--- src/rtl/dm_pkg.sv ---
// Shared encodings and default address map for the data-memory access controller.
package dm_pkg;

    typedef logic [3:0] op_t;

    localparam op_t OP_LB  = 4'd0;
    localparam op_t OP_LBU = 4'd1;
    localparam op_t OP_LH  = 4'd2;
    localparam op_t OP_LHU = 4'd3;
    localparam op_t OP_LW  = 4'd4;
    localparam op_t OP_SB  = 4'd5;
    localparam op_t OP_SH  = 4'd6;
    localparam op_t OP_SW  = 4'd7;

    localparam logic [4:0] EXC_ADEL = 5'd4;
    localparam logic [4:0] EXC_ADES = 5'd5;

    localparam logic [31:0] DEF_DM_BYTES = 32'h0000_3000;
    localparam int DEF_N_DEV = 3;
    localparam logic [DEF_N_DEV*32-1:0] DEF_DEV_BASE = {32'h0000_7f20, 32'h0000_7f10, 32'h0000_7f00};
    localparam logic [DEF_N_DEV*32-1:0] DEF_DEV_LAST = {32'h0000_7f23, 32'h0000_7f1b, 32'h0000_7f0b};

    // Request captured when the controller enters WAIT.
    typedef struct packed {
        op_t         op;
        logic [31:0] addr;
        logic [31:0] wdata;
    } req_t;

    function automatic logic is_store(op_t op);
        return (op == OP_SB) || (op == OP_SH) || (op == OP_SW);
    endfunction

endpackage

--- src/rtl/dm_access_ctrl_if.sv ---
// Memory bus between the access controller (master) and memory/devices (slave).
interface dm_access_ctrl_if;
    logic        bus_req;
    logic        bus_we;
    logic [31:0] bus_addr;
    logic [3:0]  bus_byteen;
    logic [31:0] bus_wdata;
    logic        bus_ack;
    logic [31:0] bus_rdata;

    modport master (
        output bus_req, bus_we, bus_addr, bus_byteen, bus_wdata,
        input  bus_ack, bus_rdata
    );

    modport slave (
        input  bus_req, bus_we, bus_addr, bus_byteen, bus_wdata,
        output bus_ack, bus_rdata
    );
endinterface

--- src/rtl/dm_load_ext.sv ---
// Selects the addressed byte/half of a bus read word and sign- or zero-extends it.
module dm_load_ext
    import dm_pkg::*;
(
    input  op_t         op,
    input  logic [1:0]  addr,
    input  logic [31:0] rdata,
    output logic [31:0] data
);

    logic [7:0]  byte_sel;
    logic [15:0] half_sel;

    always_comb begin
        byte_sel = rdata[{addr, 3'b000} +: 8];
        half_sel = addr[1] ? rdata[31:16] : rdata[15:0];
        case (op)
            OP_LB:   data = {{24{byte_sel[7]}}, byte_sel};
            OP_LBU:  data = {24'h0, byte_sel};
            OP_LH:   data = {{16{half_sel[15]}}, half_sel};
            OP_LHU:  data = {16'h0, half_sel};
            OP_LW:   data = rdata;
            default: data = 32'h0;
        endcase
    end

endmodule

--- src/rtl/dm_access_ctrl.sv ---
// Load/store access controller: legality check, single-outstanding bus access, load extension.
// Optional bus timeout abort enabled by defining DM_ACCESS_TIMEOUT_EN.
module dm_access_ctrl
    import dm_pkg::*;
#(
    parameter logic [31:0]          DM_BYTES    = DEF_DM_BYTES,
    parameter int                   N_DEV       = DEF_N_DEV,
    parameter logic [N_DEV*32-1:0]  DEV_BASE    = DEF_DEV_BASE,
    parameter logic [N_DEV*32-1:0]  DEV_LAST    = DEF_DEV_LAST,
    parameter int                   TIMEOUT_CYC = 15
) (
    input  logic               clk,
    input  logic               reset_n,
    input  logic               in_valid,
    input  op_t                in_op,
    input  logic [31:0]        in_addr,
    input  logic [31:0]        in_wdata,
    input  logic               flush,
    dm_access_ctrl_if.master   bus,
    output logic               stall,
    output logic               rsp_valid,
    output logic [31:0]        rsp_rdata,
    output logic               exc_valid,
    output logic [4:0]         exc_code
);

    localparam logic [0:0] S_IDLE = 1'b0;
    localparam logic [0:0] S_WAIT = 1'b1;

    if (TIMEOUT_CYC < 1) begin : g_bad_timeout
        $error("TIMEOUT_CYC must be at least 1");
    end

    logic [0:0]  state;
    req_t        req_q;
    logic        waiting;
    logic        in_dm, in_dev, cnt_hit, known, legal;
    logic        start, illegal, done, tmo;
    logic [31:0] cnt_word;
    logic [31:0] ext_data;

    function automatic logic [3:0] lane_en(op_t op, logic [1:0] a);
        case (op)
            OP_SB:   lane_en = 4'b0001 << a;
            OP_SH:   lane_en = a[1] ? 4'b1100 : 4'b0011;
            OP_SW:   lane_en = 4'b1111;
            default: lane_en = 4'b0000;
        endcase
    endfunction

    function automatic logic [31:0] lane_data(op_t op, logic [31:0] d);
        case (op)
            OP_SB:   lane_data = {4{d[7:0]}};
            OP_SH:   lane_data = {2{d[15:0]}};
            default: lane_data = d;
        endcase
    endfunction

    assign waiting = (state == S_WAIT);

    // The count register sits at base+8 of each window and is read-only.
    always_comb begin
        in_dev   = 1'b0;
        cnt_hit  = 1'b0;
        cnt_word = 32'h0;
        for (int i = 0; i < N_DEV; i++) begin
            cnt_word = DEV_BASE[i*32 +: 32] + 32'd8;
            if (in_addr >= DEV_BASE[i*32 +: 32] && in_addr <= DEV_LAST[i*32 +: 32])
                in_dev = 1'b1;
            if (in_addr[31:2] == cnt_word[31:2])
                cnt_hit = 1'b1;
        end
    end

    assign in_dm = (in_addr < DM_BYTES);
    assign known = (in_op <= OP_SW);

    always_comb begin
        case (in_op)
            OP_LB, OP_LBU, OP_SB: legal = in_dm;
            OP_LH, OP_LHU, OP_SH: legal = in_dm && !in_addr[0];
            OP_LW:                legal = (in_addr[1:0] == 2'b00) && (in_dm || in_dev);
            OP_SW:                legal = (in_addr[1:0] == 2'b00) && (in_dm || in_dev) && !cnt_hit;
            default:              legal = 1'b0;
        endcase
    end

    assign start   = !waiting && in_valid && !flush && legal;
    assign illegal = !waiting && in_valid && !flush && known && !legal;
    assign done    = waiting && bus.bus_ack && !flush;

`ifdef DM_ACCESS_TIMEOUT_EN
    localparam int CNT_W = $clog2(TIMEOUT_CYC + 1);
    logic [CNT_W-1:0] wait_cnt;

    always_ff @(posedge clk or negedge reset_n) begin
        if (!reset_n)
            wait_cnt <= '0;
        else if (start)
            wait_cnt <= '0;
        else if (waiting)
            wait_cnt <= wait_cnt + 1'b1;
    end

    // An ack arriving in the last allowed cycle still completes normally.
    assign tmo = waiting && !bus.bus_ack && !flush && (wait_cnt == CNT_W'(TIMEOUT_CYC - 1));
`else
    assign tmo = 1'b0;
`endif

    always_ff @(posedge clk or negedge reset_n) begin
        if (!reset_n) begin
            state <= S_IDLE;
            req_q <= '0;
        end else if (start) begin
            state <= S_WAIT;
            req_q <= '{op: in_op, addr: in_addr, wdata: in_wdata};
        end else if (waiting && (flush || bus.bus_ack || tmo)) begin
            state <= S_IDLE;
        end
    end

    dm_load_ext u_load_ext (
        .op    (req_q.op),
        .addr  (req_q.addr[1:0]),
        .rdata (bus.bus_rdata),
        .data  (ext_data)
    );

    assign bus.bus_req    = waiting;
    assign bus.bus_we     = waiting && is_store(req_q.op);
    assign bus.bus_addr   = {req_q.addr[31:2], 2'b00};
    assign bus.bus_byteen = waiting ? lane_en(req_q.op, req_q.addr[1:0]) : 4'b0000;
    assign bus.bus_wdata  = lane_data(req_q.op, req_q.wdata);

    assign stall     = waiting && !done && !tmo;
    assign rsp_valid = done;
    assign rsp_rdata = done ? ext_data : 32'h0;
    assign exc_valid = illegal || tmo;

    always_comb begin
        if (illegal)
            exc_code = is_store(in_op) ? EXC_ADES : EXC_ADEL;
        else if (tmo)
            exc_code = is_store(req_q.op) ? EXC_ADES : EXC_ADEL;
        else
            exc_code = 5'd0;
    end

endmodule

--- src/flat_wrapper.sv ---
// flat-port wrapper written by rule: the top's interface ports become plain ports
module dm_access_ctrl_flat import dm_pkg::*;
#(
    parameter logic [31:0]          DM_BYTES    = DEF_DM_BYTES,
    parameter int                   N_DEV       = DEF_N_DEV,
    parameter logic [N_DEV*32-1:0]  DEV_BASE    = DEF_DEV_BASE,
    parameter logic [N_DEV*32-1:0]  DEV_LAST    = DEF_DEV_LAST,
    parameter int                   TIMEOUT_CYC = 15
)
  (clk, reset_n, in_valid, in_op, in_addr, in_wdata, flush, stall, rsp_valid, rsp_rdata, exc_valid, exc_code, bus_bus_req, bus_bus_we, bus_bus_addr, bus_bus_byteen, bus_bus_wdata, bus_bus_ack, bus_bus_rdata);
  dm_access_ctrl_if bus_i ();
  input  logic clk;
  input  logic reset_n;
  input  logic in_valid;
  input  op_t in_op;
  input  logic [31:0] in_addr;
  input  logic [31:0] in_wdata;
  input  logic flush;
  output logic stall;
  output logic rsp_valid;
  output logic [31:0] rsp_rdata;
  output logic exc_valid;
  output logic [4:0] exc_code;
  output wire logic [$bits(bus_i.bus_req)-1:0] bus_bus_req;
  output wire logic [$bits(bus_i.bus_we)-1:0] bus_bus_we;
  output wire logic [$bits(bus_i.bus_addr)-1:0] bus_bus_addr;
  output wire logic [$bits(bus_i.bus_byteen)-1:0] bus_bus_byteen;
  output wire logic [$bits(bus_i.bus_wdata)-1:0] bus_bus_wdata;
  input wire logic [$bits(bus_i.bus_ack)-1:0] bus_bus_ack;
  input wire logic [$bits(bus_i.bus_rdata)-1:0] bus_bus_rdata;
  assign bus_bus_req = bus_i.bus_req;
  assign bus_bus_we = bus_i.bus_we;
  assign bus_bus_addr = bus_i.bus_addr;
  assign bus_bus_byteen = bus_i.bus_byteen;
  assign bus_bus_wdata = bus_i.bus_wdata;
  assign bus_i.bus_ack = bus_bus_ack;
  assign bus_i.bus_rdata = bus_bus_rdata;
  dm_access_ctrl #(.DM_BYTES(DM_BYTES), .N_DEV(N_DEV), .DEV_BASE(DEV_BASE), .DEV_LAST(DEV_LAST), .TIMEOUT_CYC(TIMEOUT_CYC)) u_core (.clk(clk), .reset_n(reset_n), .in_valid(in_valid), .in_op(in_op), .in_addr(in_addr), .in_wdata(in_wdata), .flush(flush), .bus(bus_i), .stall(stall), .rsp_valid(rsp_valid), .rsp_rdata(rsp_rdata), .exc_valid(exc_valid), .exc_code(exc_code));
endmodule
--- config.mk ---
export PLATFORM = ihp-sg13g2
export DESIGN_NAME = dm_access_ctrl_flat
export DESIGN_NICKNAME = d
export VERILOG_FILES = /design/src/rtl/dm_pkg.sv /design/src/rtl/dm_access_ctrl_if.sv /design/src/rtl/dm_load_ext.sv /design/src/rtl/dm_access_ctrl.sv /design/src/flat_wrapper.sv
export SDC_FILE = /design/constraint.sdc
export NUM_CORES = 1
export LEC_CHECK = 0
export BUFFER_PORTS_ARGS = -buffer_cell sg13g2_buf_4
export CAP_MARGIN = 40
export CORE_MARGIN = 22
export CORE_UTILIZATION = 49
export DETAILED_ROUTE_END_ITERATION = 12
export PLACE_DENSITY = 0.92
export SLEW_MARGIN = 5
export SYNTH_ARGS = -nofsm -noshare
export SYNTH_HDL_FRONTEND = slang
export SYNTH_SLANG_ARGS = --single-unit
--- constraint.sdc ---
create_clock -name clk -period 1.7 [get_ports clk]
set_input_delay 0.255 -clock clk [delete_from_list [all_inputs] [get_ports clk]]
set_output_delay 0.255 -clock clk [all_outputs]
set_load 0.01 [all_outputs]
After elaboration in Yosys (flattened, before gate mapping) --
Index checks and enable logic that the tools add are counted.
Word-level totals: output and inout port bits 110, word-level logic and storage cells 83, flip-flop bits (word level) 69, input port bits 105
Cells by class: muxes and demuxes 18, shifts and indexed selects 2, reduce and logical (&&, ||, !) cells 34, eq/ne operators 17, order comparisons 8
Operator list (count):
- $pmux 32 s5 | 1
- $ge 32x15->1 const B | 3
- $le 32x15->1 const B | 3
- $eq 30x13->1 const B | 3
- $pmux 32 s2 | 1
- $eq 4x3->1 const B | 8
- $lt 32x14->1 const B | 1
- $mux 32 | 1
- $shiftx 32x6->8 | 1
- $eq 4x2->1 const B | 4
- $logic_and 1x1->1 | 16
- $mux 16 | 1
- $pmux 4 s3 | 1
- $mux 1 | 9
- $eq 4x1->1 const B | 2
- $logic_not 4->1 | 2
- $mux 4 | 2
- $logic_not 1->1 | 6
- $logic_or 1x1->1 | 6
- $reduce_or 3->1 | 2
- $mux 5 | 1
- $le 4x3->1 const B | 1
- $pmux 1 s4 | 1
- $shl 1x2->4 const A | 1
- 2 further kinds | 2

Depth between registers and ports, before layout --
Gate-level depths: netlist of the first run.
depth after elaboration 12, depth in mapped cells 9, mapped depth without buffers 6

By module --
A second synthesis of the first run with hierarchy kept.
Second synthesis, totals: cells, all modules 437, area, all modules 7610.5 um^2
Modules (own cells, without submodules):
- dm_access_ctrl | instances 1, area each 6524.3 um^2, cells each 329, sequential area each 3380.2 um^2
- dm_load_ext | instances 1, area each 1086.2 um^2, cells each 108, sequential area each 0.0 um^2

Worst setup path after synthesis of the first run --
No wires, ideal clock.
kind input to output, start point input in_addr[9], end point output exc_code[2], data arrival time 1.170 ns, stages 7, path slack 0.275 ns, required time 1.445 ns, buffers on the path 1, path through nand4_1 -> nor4_2 -> nand3_1 -> a22oi_1 -> nor3_1 -> nor3_1 -> buf_1
Between the ends: cells in the longest elaborated chain, start to end 12, elaborated cells on any way between the ends 28, classes of those cells 7 x order compare; 3 x eq/ne; 8 x mux; 10 x reduce/logical
Ends and longest elaborated chain:
- from (decl) | RTL line flat_wrapper.sv:16 | input logic [31:0] in_addr;
- $ge 32x15->1 / $le 32x15->1 (equally long branches) | RTL line dm_access_ctrl.sv:68 | if (in_addr >= DEV_BASE[i*32 +: 32] && in_addr <= DEV_LAST[i*32 +: 32])
- $logic_and 1x1->1 | RTL line dm_access_ctrl.sv:68
- $mux 1 (3 in series) | RTL line dm_access_ctrl.sv:68
- $logic_or 1x1->1 | RTL line dm_access_ctrl.sv:82, dm_access_ctrl.sv:83
- $logic_and 1x1->1 | RTL line dm_access_ctrl.sv:82, dm_access_ctrl.sv:83
- $logic_and 1x1->1 | RTL line dm_access_ctrl.sv:83 | OP_SW: legal = (in_addr[1:0] == 2'b00) && (in_dm || in_dev) && !cnt_hit;
- $pmux 1 s4 * | RTL line dm_access_ctrl.sv:79 | case (in_op)
- $logic_not 1->1 * | RTL line dm_access_ctrl.sv:89 | assign illegal = !waiting && in_valid && !flush && known && !legal;
- $logic_and 1x1->1 * | RTL line dm_access_ctrl.sv:89
- named net exc_valid | RTL line flat_wrapper.sv:22 | output logic exc_valid;
- $mux 5 * | RTL line dm_access_ctrl.sv:142 | if (illegal)
- to (decl) | RTL line flat_wrapper.sv:23 | output logic [4:0] exc_code;
The timed path passes the listed nets; every way through them passes the cells marked *.

Final worst setup path of the first run --
start point input in_addr[13], end point output exc_code[2]
Between the ends: cells in the longest elaborated chain, start to end 12, elaborated cells on any way between the ends 28, classes of those cells 7 x order compare; 3 x eq/ne; 8 x mux; 10 x reduce/logical
Ends and longest elaborated chain (RTL line):
- $ge 32x15->1 / $le 32x15->1 (equally long branches) | dm_access_ctrl.sv:68
- $logic_and 1x1->1 | dm_access_ctrl.sv:68
- $mux 1 (3 in series) | dm_access_ctrl.sv:68
- $logic_or 1x1->1 | dm_access_ctrl.sv:82, dm_access_ctrl.sv:83
- $logic_and 1x1->1 | dm_access_ctrl.sv:82, dm_access_ctrl.sv:83
- $logic_and 1x1->1 | dm_access_ctrl.sv:83
- $pmux 1 s4 * | dm_access_ctrl.sv:79
- $logic_not 1->1 * | dm_access_ctrl.sv:89
- $logic_and 1x1->1 * | dm_access_ctrl.sv:89
- $mux 5 * | dm_access_ctrl.sv:142
Mark *: on every way between the ends. The rest lies on a longest branch, timed or not.

==> impl_results.md, run 1 <==
* Status: finished with violations
* Failing checks: fanout limit
* Yosys top cell by area: dfrbpq_1
* # Taps at 0
* Die area at roughly 28,000 sq um
* Final ANT Viol Nets at 0
* YS warnings at 1
* Routability cong. at 0.6338
* Seq cells post-synth at 69
* Area contributors post-synth: dfrbpq_1, mux2_1, a21oi_1
* CORE AREA at around 15,000 sq um
* Width of the die at about 170 microns
* Fillcell total at 633
* FP Rows at 32
* Design Power at 0.003590 W
* CP arrival at 1.39 ns
* Startpoint types: primary input
* Hpwl dp at roughly 17,000 microns
* I/O Buffers at between 200 and 250
* First-pass GRT wire length at a little over 30,000 microns
* Gr usage total at between 9 and 10%
* Clk buf depth at 2
* Worst skew pair latency at ~0.32 ns
* Worst min path class: primary input to async pin
* Reg2reg setup slack at between 0.4 and 0.5 ns
* R2R depth at 6
* WL/cell at about 31 microns
* Clock tree from TritonCTS: built
* Cts hold-fix bufs at 0
* Die H at around 170 microns
* Synth cell types at 30
* Final Max Tran Viols at 0
* Initial Utilization at between 40% and 50%
* Relative slew slack at approximately 90%
* Antenna violations before repair at 0
* Placed Area at slightly above 10,000 sq um
* Avg Cell Area, Syn at ~18 sq um
* Worst setup EP type: primary output
* CTS sink count at slightly below 70
* Pin slew with the least headroom to its limit at approximately 0.24 ns
* Achievable Freq at ~610 MHz
* Final period util at 96.88%
* Shortest period the worst path allows at 1.647 ns
* Post-synth top flop: dfrbpq_1
* Clk root buf: buf_4
* Placed insts at 609
* I/O pin total at about 220
* Skew final at ~0.0022 ns
* Clock slew seen by the registers of the worst setup and hold paths at 0.03 ns
* Via density per instance at between 5 and 6
* Vias at approximately 3,800
* DRT Pass-1 Iters at 4
* GRT Residual Overflow at 0
* DRC Markers at 0
* Leak Pwr at 354.1 nW
* Critical path class: primary input to primary output
* Power Density at roughly 330 nW/um^2
* Area grow syn2layout at 47.30%
* CTS Buf Count at 17
* Most numerous cell in the Yosys netlist: mux2_1
* Most frequent cells after synthesis: mux2_1, dfrbpq_1, buf_1
* Syn Inst Count at a little over 400
* Antenna fix cells at 0
* H-tree depth at 4
* Cell area after layout at 10,800 sq um
* Final setup violation count at 0
* Crit-path max FO at 3
* Worst path required time at between 1 and 1.5 ns
* Hold Vio Cnt, Final at 0
* Max-cap violations at 0
* Reg2reg start: u_core.bus.bus_req
* DR iter-0 viols at 276
* Terminus of the critical flop-to-flop path: u_core.bus.bus_addr[13]
* Mapped cell area at 7330 sq um
* Non-Filler Instances at about 650
* Nets at 747
* Register area share after synthesis at between 40% and 50%
* Largest net degree at the start of global routing at 17
* Yosys top cell area share at between 40% and 50%
* RSZ-0062 raised after global routing: true
* Vias in the first global route at about 4,000
* Final WL at slightly above 20,000 microns
* VDD IR-drop max at 8146 uV
* Max-fanout violation count at 1
* Share of cells above drive strength 1 at 41.94%
## final cells by class
| cell class | instances | area (sq um) | area share (%) |
|---|---|---|---|
| inverters | 4 | 23.59 | 0.2185 |
| tie cells | 5 | 36.29 | 0.3361 |
| clock inverters | 11 | 59.88 | 0.5545 |
| clock buffers | 17 | 391.9 | 3.630 |
| repair buffers | 274 | 3660 | 33.89 |
| multi-input cells | 271 | 3239 | 29.99 |
| flip-flops and latches | 69 | 3387 | 31.37 |
## metal layers
| layer | up-vias | GRT usage [%] | wire length [microns] |
|---|---|---|---|
| Metal4 | 0 | 0.2596 | 562 |
| Metal2 | 1765 | 25.10 | 10760 |
| Metal5 | - | 0 | 0 |
| Metal1 | 1928 | - | - |
| Metal3 | 89 | 14.94 | 8965 |
## worst max-delay path: stages
cell and delay, ns:
buf_4 0.07, nand4_1 0.19, nor4_2 0.20, nand3_1 0.13, a22oi_1 0.11, nor3_1 0.09
nor3_1 0.19, buf_4 0.15
## registers in the layout, indices dropped and copies added, names as in the netlist
name and count:
u_core.bus.bus_req 1, u_core.req_q 38, u_core.bus.bus_addr 30
## logic make-up (layout without fill, tap and decap cells)
group                     count (synthesis)  in the layout  synth area share, %
DFF                                      69             69                46.12
other                                     1              5              0.09902
AOI/OAI and AO/OA                        78             78                10.38
xor gates and xnor gates                  1              1               0.1980
and+or+nand+nor                         118            118                14.09
muxes                                    74             74                18.59
buffers and inverters                    70            306                10.52
## cell usage in the layout (no fill, tap or decap), drive strengths merged, types with 2 or more instances in the layout
cell type	n
dfrbpq	69
nor2b	24
a22oi	27
o21ai	6
nand2	46
nand3	4
or2	2
buf	291
nand4	2
inv	15
a21oi	44
nor4	7
nand2b	9
nor3	7
tielo	5
nor2	13
mux2	73
## worst max-delay path by stage
stage,start,end,slack [ns]
5_1_grt,in_addr[9],exc_code[0],-0.04
3_3_place_gp,in_addr[14],u_core.bus.bus_addr[12],0.03
2_1_floorplan,in_addr[9],exc_code[2],0.28
4_1_cts,u_core.req_q[67],rsp_rdata[17],0.006
6_report,in_addr[13],exc_code[2],0.05
3_5_place_dp,in_addr[14],u_core.bus.bus_addr[11],-0.03
## where the power goes
group	total (W)	switching [W]	internal, W
clock	0.00118	0.000449	0.000726
combinational	0.000220	0.0000844	0.000136
sequential	0.00219	0.00000000442	0.00219
total	0.00359	0.000534	0.00306
## through the flow
step                util [%]  hold slack [ns]  TNS (ns)  setup slack [ns]
global route           73.22          0.08968   -0.2763          -0.04122
global placement       68.61           0.2686         0           0.03215
finish                 73.22           0.1192         0           0.05296
CTS                    72.07           0.1025         0          0.005587
detailed placement     68.61           0.2692   -0.2689          -0.03478
floorplan                  -           0.2528         0            0.2753
## timing repair
| action | in CTS | in global routing |
|---|---|---|
| setup endpoints to repair | 46 | 57 |
| hold endpoints to repair | 0 | 0 |
| resized for setup | 12 | 24 |
| pin swaps | 2 | 4 |
| setup buffers | 4 | 10 |
No activity file was read; power rests on OpenSTA's default activity.
==> run 2, diff against run 1 <==
--- a/config.mk
+++ b/config.mk
@@ -7,7 +7,7 @@
 export LEC_CHECK = 0
 export BUFFER_PORTS_ARGS = -buffer_cell sg13g2_buf_4
 export CAP_MARGIN = 40
-export CORE_MARGIN = 22
+export CORE_MARGIN = 24
 export CORE_UTILIZATION = 49
 export DETAILED_ROUTE_END_ITERATION = 12
 export PLACE_DENSITY = 0.92
==> impl_results.md, run 2 (synthesis results as in run 1) <==
* Failing checks: fanout limit
* Die H at 170.3 microns (+2.4%)
* VDD IR-drop max at 10,560 uV (+30%)
* Vias in the first global route at 3,951 (+0.69%)
* Cell family with most CP delay: simple AND/OR/NAND/NOR gates
* Die area at 29,010 sq um (+4.9%)
* WL/cell at 33.54 microns (+7.6%)
* Achievable Freq at 607.2 MHz (about the same)
* Shortest period the worst path allows at 1.647 ns (-0.0001328 ns)
* CORE AREA at 14,290 sq um (-3.1%)
* CP arrival at 1.39 ns (about the same)
* Critical path class: register to primary output
* Nets at 736 (-1.5%)
* CTS Buf Count at 17 (unchanged)
* Largest Register: u_core.req_q
* CP cell instances: mux4_1, buf_1, nand3_1, nand2b_2, a21oi_1, buf_4
* Startpoint types: register
* Crit-path max cell delay at 0.22 ns (+0.02 ns)
* CTS sink count at 69 (unchanged)
* First-pass GRT wire length at 31,100 microns (+3.0%)
* Max-cap violations at 0 (unchanged)
* Leak Pwr at 331.5 nW (-6.4%)
* Fillcell total at 598 (-5.5%)
* Max-fanout violation count at 1 (unchanged)
* GRT Residual Overflow at 0 (unchanged)
* DR iter-0 viols at 246 (-11%)
* Worst path slowest cell: mux4_1
* Worst path required time at 1.44 ns (about the same)
* Skew final at 0.004399 ns (+0.002205 ns)
* Clk root buf: buf_4
* H-tree depth at 4 (unchanged)
* Power Density at 337.8 nW/um^2 (+1.6%)
* Width of the die at 170.3 microns (+2.4%)
* Via density per instance at 5.923 (+2.0%)
* Gr usage total at 9.802% (+0.036 points)
* Setup TNS at 0 ns (unchanged)
* DRC Markers at 0 (unchanged)
* Clk buf depth at 2 (unchanged)
* Final WL at 21,460 microns (+5.8%)
* Final ANT Viol Nets at 0 (unchanged)
* Hold Vio Cnt, Final at 0 (unchanged)
* Final Max Tran Viols at 0 (unchanged)
* Initial Utilization at 51.31% (+1.6 points)
* Worst min path class: primary input to register
* Vias at 3,791 (+0.24%)
* DRT Pass-1 Iters at 4 (unchanged)
* Final setup violation count at 0 (unchanged)
* Largest net degree at the start of global routing at 17 (unchanged)
* Hold_ws at 0.1135 ns (-0.005692 ns)
* Area grow syn2layout at 45.84%
* RSZ-0062 raised after global routing: true
* Relative slew slack at 90.75% (+0.37 points)
* Max reg flops at 38 (unchanged)
* Reg2reg setup slack at 0.41 ns (-0.06 ns)
* Status: finished with violations
* Commonest non-fill, non-tap cell in the layout: buf_4
* Antenna fix cells at 0 (unchanged)
* I/O pin total at 215 (unchanged)
* Pin slew with the least headroom to its limit at 0.2320 ns (-0.009314 ns)
* I/O Buffers at 209 (unchanged)
* Worst setup EP type: primary output
* Hpwl dp at 18,260 microns (+6.0%)
* # Taps at 0 (unchanged)
* Share of cells above drive strength 1 at 43.91% (+2.0 points)
* FP Rows at 31 (-3.1%)
* Commonest cells after routing, fill and taps aside: buf_4, mux2_1, dfrbpq_1, nand2_1, a21oi_1
* Crit-path max FO at 8 (+5)
* Final period util at 96.88% (about the same)
* Buffer and inverter count on the worst path at 2 (unchanged)
* Clock slew seen by the registers of the worst setup and hold paths at 0.04 ns (about the same)
* Worst skew pair latency at 0.33 ns (about the same)
* Routability cong. at 0.6351 (+0.21%)
* Clock tree from TritonCTS: built
* Antenna violations before repair at 0 (unchanged)
run 2: cell types whose count changed in the layout (fill, tap and decap cells not counted), moves of 2 or more:
cell | previous run | this run
buf_2 | 9 | 21
buf_4 | 220 | 216
buf_8 | 20 | 18
buf_1 | 42 | 25
a21oi_1 | 40 | 37
a21oi_2 | 4 | 7
run 2: per-stage QoR:
step           std cells  instance area, sq um  total power (W)  util, %  setup WS, ns
2_1_floorplan        415                  7359         0.002251        -        0.2753
3_3_place_gp         605                 10030         0.002422    70.21       0.01208
3_5_place_dp         605                 10030         0.002430    70.21      -0.03991
4_1_cts              633                 10500         0.003628    73.48      -0.01387
5_1_grt              640                 10690         0.003726    74.83      -0.03886
6_report             640                 10690         0.003611    74.83       0.05309
run 2: final cells by class:
cell class	instances	area, sq um	share of cell area, %
clock buffer	17	391.9	3.666
tie	5	36.29	0.3394
timing repair buffer	263	3540	33.11
clock inverter	11	59.88	0.5601
sequential	69	3387	31.69
inverter	4	21.77	0.2037
multi-input combinational	271	3253	30.43
run 2: final timing paths:
kind | startpoint | end | cells past startpoint
max | u_core.req_q[33] | rsp_rdata[10] | 6
min reg2reg | u_core.bus.bus_addr[21] | u_core.bus.bus_addr[21] | 1
max reg2reg | u_core.bus.bus_req | u_core.bus.bus_addr[26] | 7
min in group asynchronous | reset_n | u_core.req_q[3] | 1
max in group asynchronous | reset_n | u_core.bus.bus_addr[20] | 3
min | in_wdata[25] | u_core.req_q[25] | 2
run 2: power breakdown:
| group | switching, W | total [W] | internal (W) |
|---|---|---|---|
| Clock | 0.000468 | 0.00120 | 0.000728 |
| Combinational | 0.0000855 | 0.000222 | 0.000137 |
| Sequential | 0.00000000425 | 0.00219 | 0.00219 |
run 2: what timing repair did:
item,CTS,global route
pin swaps,0,4
resized for setup,8,36
hold endpoints to repair,0,0
hold buffers,0,0
setup endpoints to repair,30,60
setup buffers,0,7
run 2: metal layers:
metal   routed length (microns)  up-vias  GRT usage (%)
Metal5                        0        -              0
Metal3                     9101      106          14.18
Metal2                    11660     1776          25.84
Metal1                        -     1909              -
Metal4                      706        0         0.5770
==> run 3, diff against run 2 <==
--- a/config.mk
+++ b/config.mk
@@ -10,8 +10,9 @@
 export CORE_MARGIN = 24
 export CORE_UTILIZATION = 49
 export DETAILED_ROUTE_END_ITERATION = 12
-export PLACE_DENSITY = 0.92
+export PLACE_DENSITY = 0.91
 export SLEW_MARGIN = 5
 export SYNTH_ARGS = -nofsm -noshare
 export SYNTH_HDL_FRONTEND = slang
+export SYNTH_HIERARCHICAL = 1
 export SYNTH_SLANG_ARGS = --single-unit
==> impl_results.md, run 3 <==
* Clock tree from TritonCTS: built
* I/O Buffers at 209 (unchanged)
* CP arrival at 1.44 ns (+0.05 ns)
* Hold Vio Cnt, Final at 0 (unchanged)
* Achievable Freq at 591.7 MHz (-2.6%)
* Terminus of the critical flop-to-flop path: u_core/bus.bus_addr[28]
* Final WL at 21,150 microns (-1.5%)
* Pin slew with the least headroom to its limit at 0.2321 ns (+0.0001431 ns)
* RSZ-0062 raised after global routing: true
* Shortest period the worst path allows at 1.690 ns (+0.04317 ns)
* Yosys top cell by area: dfrbpq_1
* Post-synth top flop: dfrbpq_1
* Clk buf depth at 2 (unchanged)
* Reg2reg setup slack at 0.23 ns (-0.18 ns)
* Register area share after synthesis at 44.42% (-1.7 points)
* Critical path class: register to primary output
* Worst setup EP type: primary output
* Final setup violation count at 0 (unchanged)
* Relative slew slack at 90.74% (about the same)
* Crit-path max cell delay at 0.21 ns (about the same)
* Clk root buf: buf_4
* Nets at 765 (+3.9%)
* CTS Buf Count at 17 (unchanged)
* Die H at 172.6 microns (+1.4%)
* Cell repeated most along the worst path: mux2_1
* Most frequent cells after synthesis: mux2_1, dfrbpq_1, buf_1
* Worst min path class: primary input to register
* CTS sink count at 69 (unchanged)
* WL/cell at 31.61 microns (-5.8%)
* CP cell instances: mux2_1, mux2_1, nand3b_1, buf_2, o21ai_1, and2_1, buf_4
* CORE AREA at 15,040 sq um (+5.3%)
* Cell family with most CP delay: multiplexers
* Area contributors post-synth: dfrbpq_1, mux2_1, buf_1
* Power Density at 328.1 nW/um^2 (-2.9%)
* Startpoint types: register
* Clock slew seen by the registers of the worst setup and hold paths at 0.03 ns (about the same)
* Pre-CTS setup slack at 0.005322 ns (+0.04523 ns)
* Antenna fix cells at 0 (unchanged)
* DRT Pass-1 Iters at 4 (unchanged)
* Final Max Tran Viols at 0 (unchanged)
* Worst Setup Slack, final at 0.009923 ns (-0.04317 ns)
* DRC Markers at 0 (unchanged)
* Hpwl dp at 17,960 microns (-1.6%)
* Avg Cell Area, Syn at 17.42 sq um (-2.3%)
* Cts hold-fix bufs at 0 (unchanged)
* I/O pin total at 215 (unchanged)
* Width of the die at 172.6 microns (+1.4%)
* H-tree depth at 4 (unchanged)
* Most numerous cell in the Yosys netlist: mux2_1
* Largest Register: u_core/req_q
* Syn Inst Count at 437 (+6.3%)
* Max reg flops at 38 (unchanged)
* Yosys top cell area share at 44.42% (-1.7 points)
* DR iter-0 viols at 211 (-14%)
* Die area at 29,800 sq um (+2.7%)
* Worst skew pair latency at 0.33 ns (about the same)
* Worst path required time at 1.44 ns (about the same)
* Via density per instance at 5.719 (-3.5%)
* Routability cong. at 0.6141 (-3.3%)
* GRT Residual Overflow at 0 (unchanged)
* First-pass GRT wire length at 30,300 microns (-2.6%)
* Synth cell types at 33 (+10%)
* Skew final at 0.003067 ns (-0.001331 ns)
* Worst hold path startpoint: in_wdata[14]
* # Taps at 0 (unchanged)
* Leak Pwr at 367.1 nW (+11%)
* Seq cells post-synth at 69 (unchanged)
* Mapped cell area at 7611 sq um (+3.8%)
* Final period util at 99.42% (+2.5 points)
* Hold path endpoint: u_core/req_q[14]
* Status: finished with violations
* R2R depth at 9 (+2)
* FP Rows at 32 (+3.2%)
* Max-fanout violation count at 1 (unchanged)
* Largest net degree at the start of global routing at 17 (unchanged)
* Cell area after layout at 10,990 sq um (+2.8%)
* Buffer and inverter count on the worst path at 2 (unchanged)
* Crit-path max FO at 7 (-1)
* Max-cap violations at 0 (unchanged)
* YS warnings at 5 (+4)
* VDD IR-drop max at 3875 uV (-63%)
* Worst path slowest cell: dfrbpq_2
* Initial Utilization at 50.62% (-0.69 points)
* Failing checks: fanout limit
* Vias at 3,826 (+0.92%)
* Placed Area at 10,300 sq um (+2.7%)
* Area grow syn2layout at 44.36%
* Gr usage total at 9.391% (-0.41 points)
* Antenna violations before repair at 0 (unchanged)
* Reg2reg start: u_core/bus.bus_req
* Final ANT Viol Nets at 0 (unchanged)
* Hold Crit Depth at 2 (unchanged)
* Share of cells above drive strength 1 at 40.81% (-3.1 points)
* Commonest cells after routing, fill and taps aside: buf_4, mux2_1, dfrbpq_1, inv_1, and2_1
* Vias in the first global route at 3,959 (+0.20%)
* Commonest non-fill, non-tap cell in the layout: buf_4
-- run 3: final cells by class --
type	count	area [sq um]
multi-input combinational	271	3295
tie	5	36.29
sequential	69	3391
clock buffer	17	391.9
inverter	29	157.9
timing repair buffer	267	3656
fill	643	4050
clock inverter	11	59.88
-- run 3: logic make-up (layout without fill, tap and decap cells) --
group / count (synthesis) / after routing / synth area share, %
XOR/XNOR: 1 / 1 / 0.1907
multiplexers: 78 / 78 / 18.86
flip-flops: 69 / 69 / 44.42
AND/OR/NAND/NOR: 129 / 129 / 15.73
AO/OA/AOI/OAI: 63 / 63 / 8.237
other: 1 / 5 / 0.09536
buffers and inverters: 96 / 324 / 12.47
-- run 3: power breakdown --
part / internal, W / switching [W]
registers: 0.00219 / 0.0000000141
logic: 0.000142 / 0.0000899
clock network: 0.000727 / 0.000451
-- run 3: worst max-delay path by stage --
stage,startpoint,to,slack [ns],cells after the start
after CTS,u_core/req_q[65],rsp_rdata[9],0.001,8
after global routing,u_core/req_q[33],rsp_rdata[22],-0.1,7
after global placement,in_addr[22],u_core/req_q[7],0.09,9
final,u_core/req_q[33],rsp_rdata[22],0.01,7
after floorplan,in_addr[6],u_core/req_q[65],0.33,7
after detailed placement,in_op[3],u_core/req_q[18],0.005,9
-- run 3: repair_timing --
| action | in CTS | in global routing |
|---|---|---|
| setup buffers | 1 | 9 |
| endpoints found under the setup margin | 41 | 54 |
| resized for setup | 9 | 31 |
| pin swaps | 2 | 10 |
-- run 3: worst register-to-register path: stages, from the launching register on --
cell and delay [ns]:
dfrbpq_1 0.22, nor2_1 0.14, and2_1 0.13, nand4_1 0.12, a221oi_1 0.18, buf_2 0.18, buf_8 0.11, buf_8 0.09
buf_1 0.14, nor2b_1 0.06
-- run 3: metrics by stage --
| step | TNS [ns] | util [%] | hold slack (ns) | std cells | power [W] |
|---|---|---|---|---|---|
| floorplan | 0 | - | 0.2528 | 441 | 0.002267 |
| global placement | 0 | 68.50 | 0.2685 | 631 | 0.002434 |
| detailed placement | 0 | 68.50 | 0.2698 | 631 | 0.002442 |
| CTS | 0 | 71.78 | 0.1012 | 660 | 0.003618 |
| global route | -0.5823 | 73.07 | 0.08385 | 669 | 0.003706 |
| finish | 0 | 73.07 | 0.1128 | 669 | 0.003605 |
-- run 3: metal layers --
| metal | GRT usage, % | vias up | routed length, microns |
|---|---|---|---|
| Metal2 | 23.11 | 1773 | 10880 |
| Metal4 | 0.1839 | 2 | 432 |
| Metal3 | 15.16 | 97 | 9816 |
| Metal1 | - | 1954 | - |
| Metal5 | 0 | - | 16 |
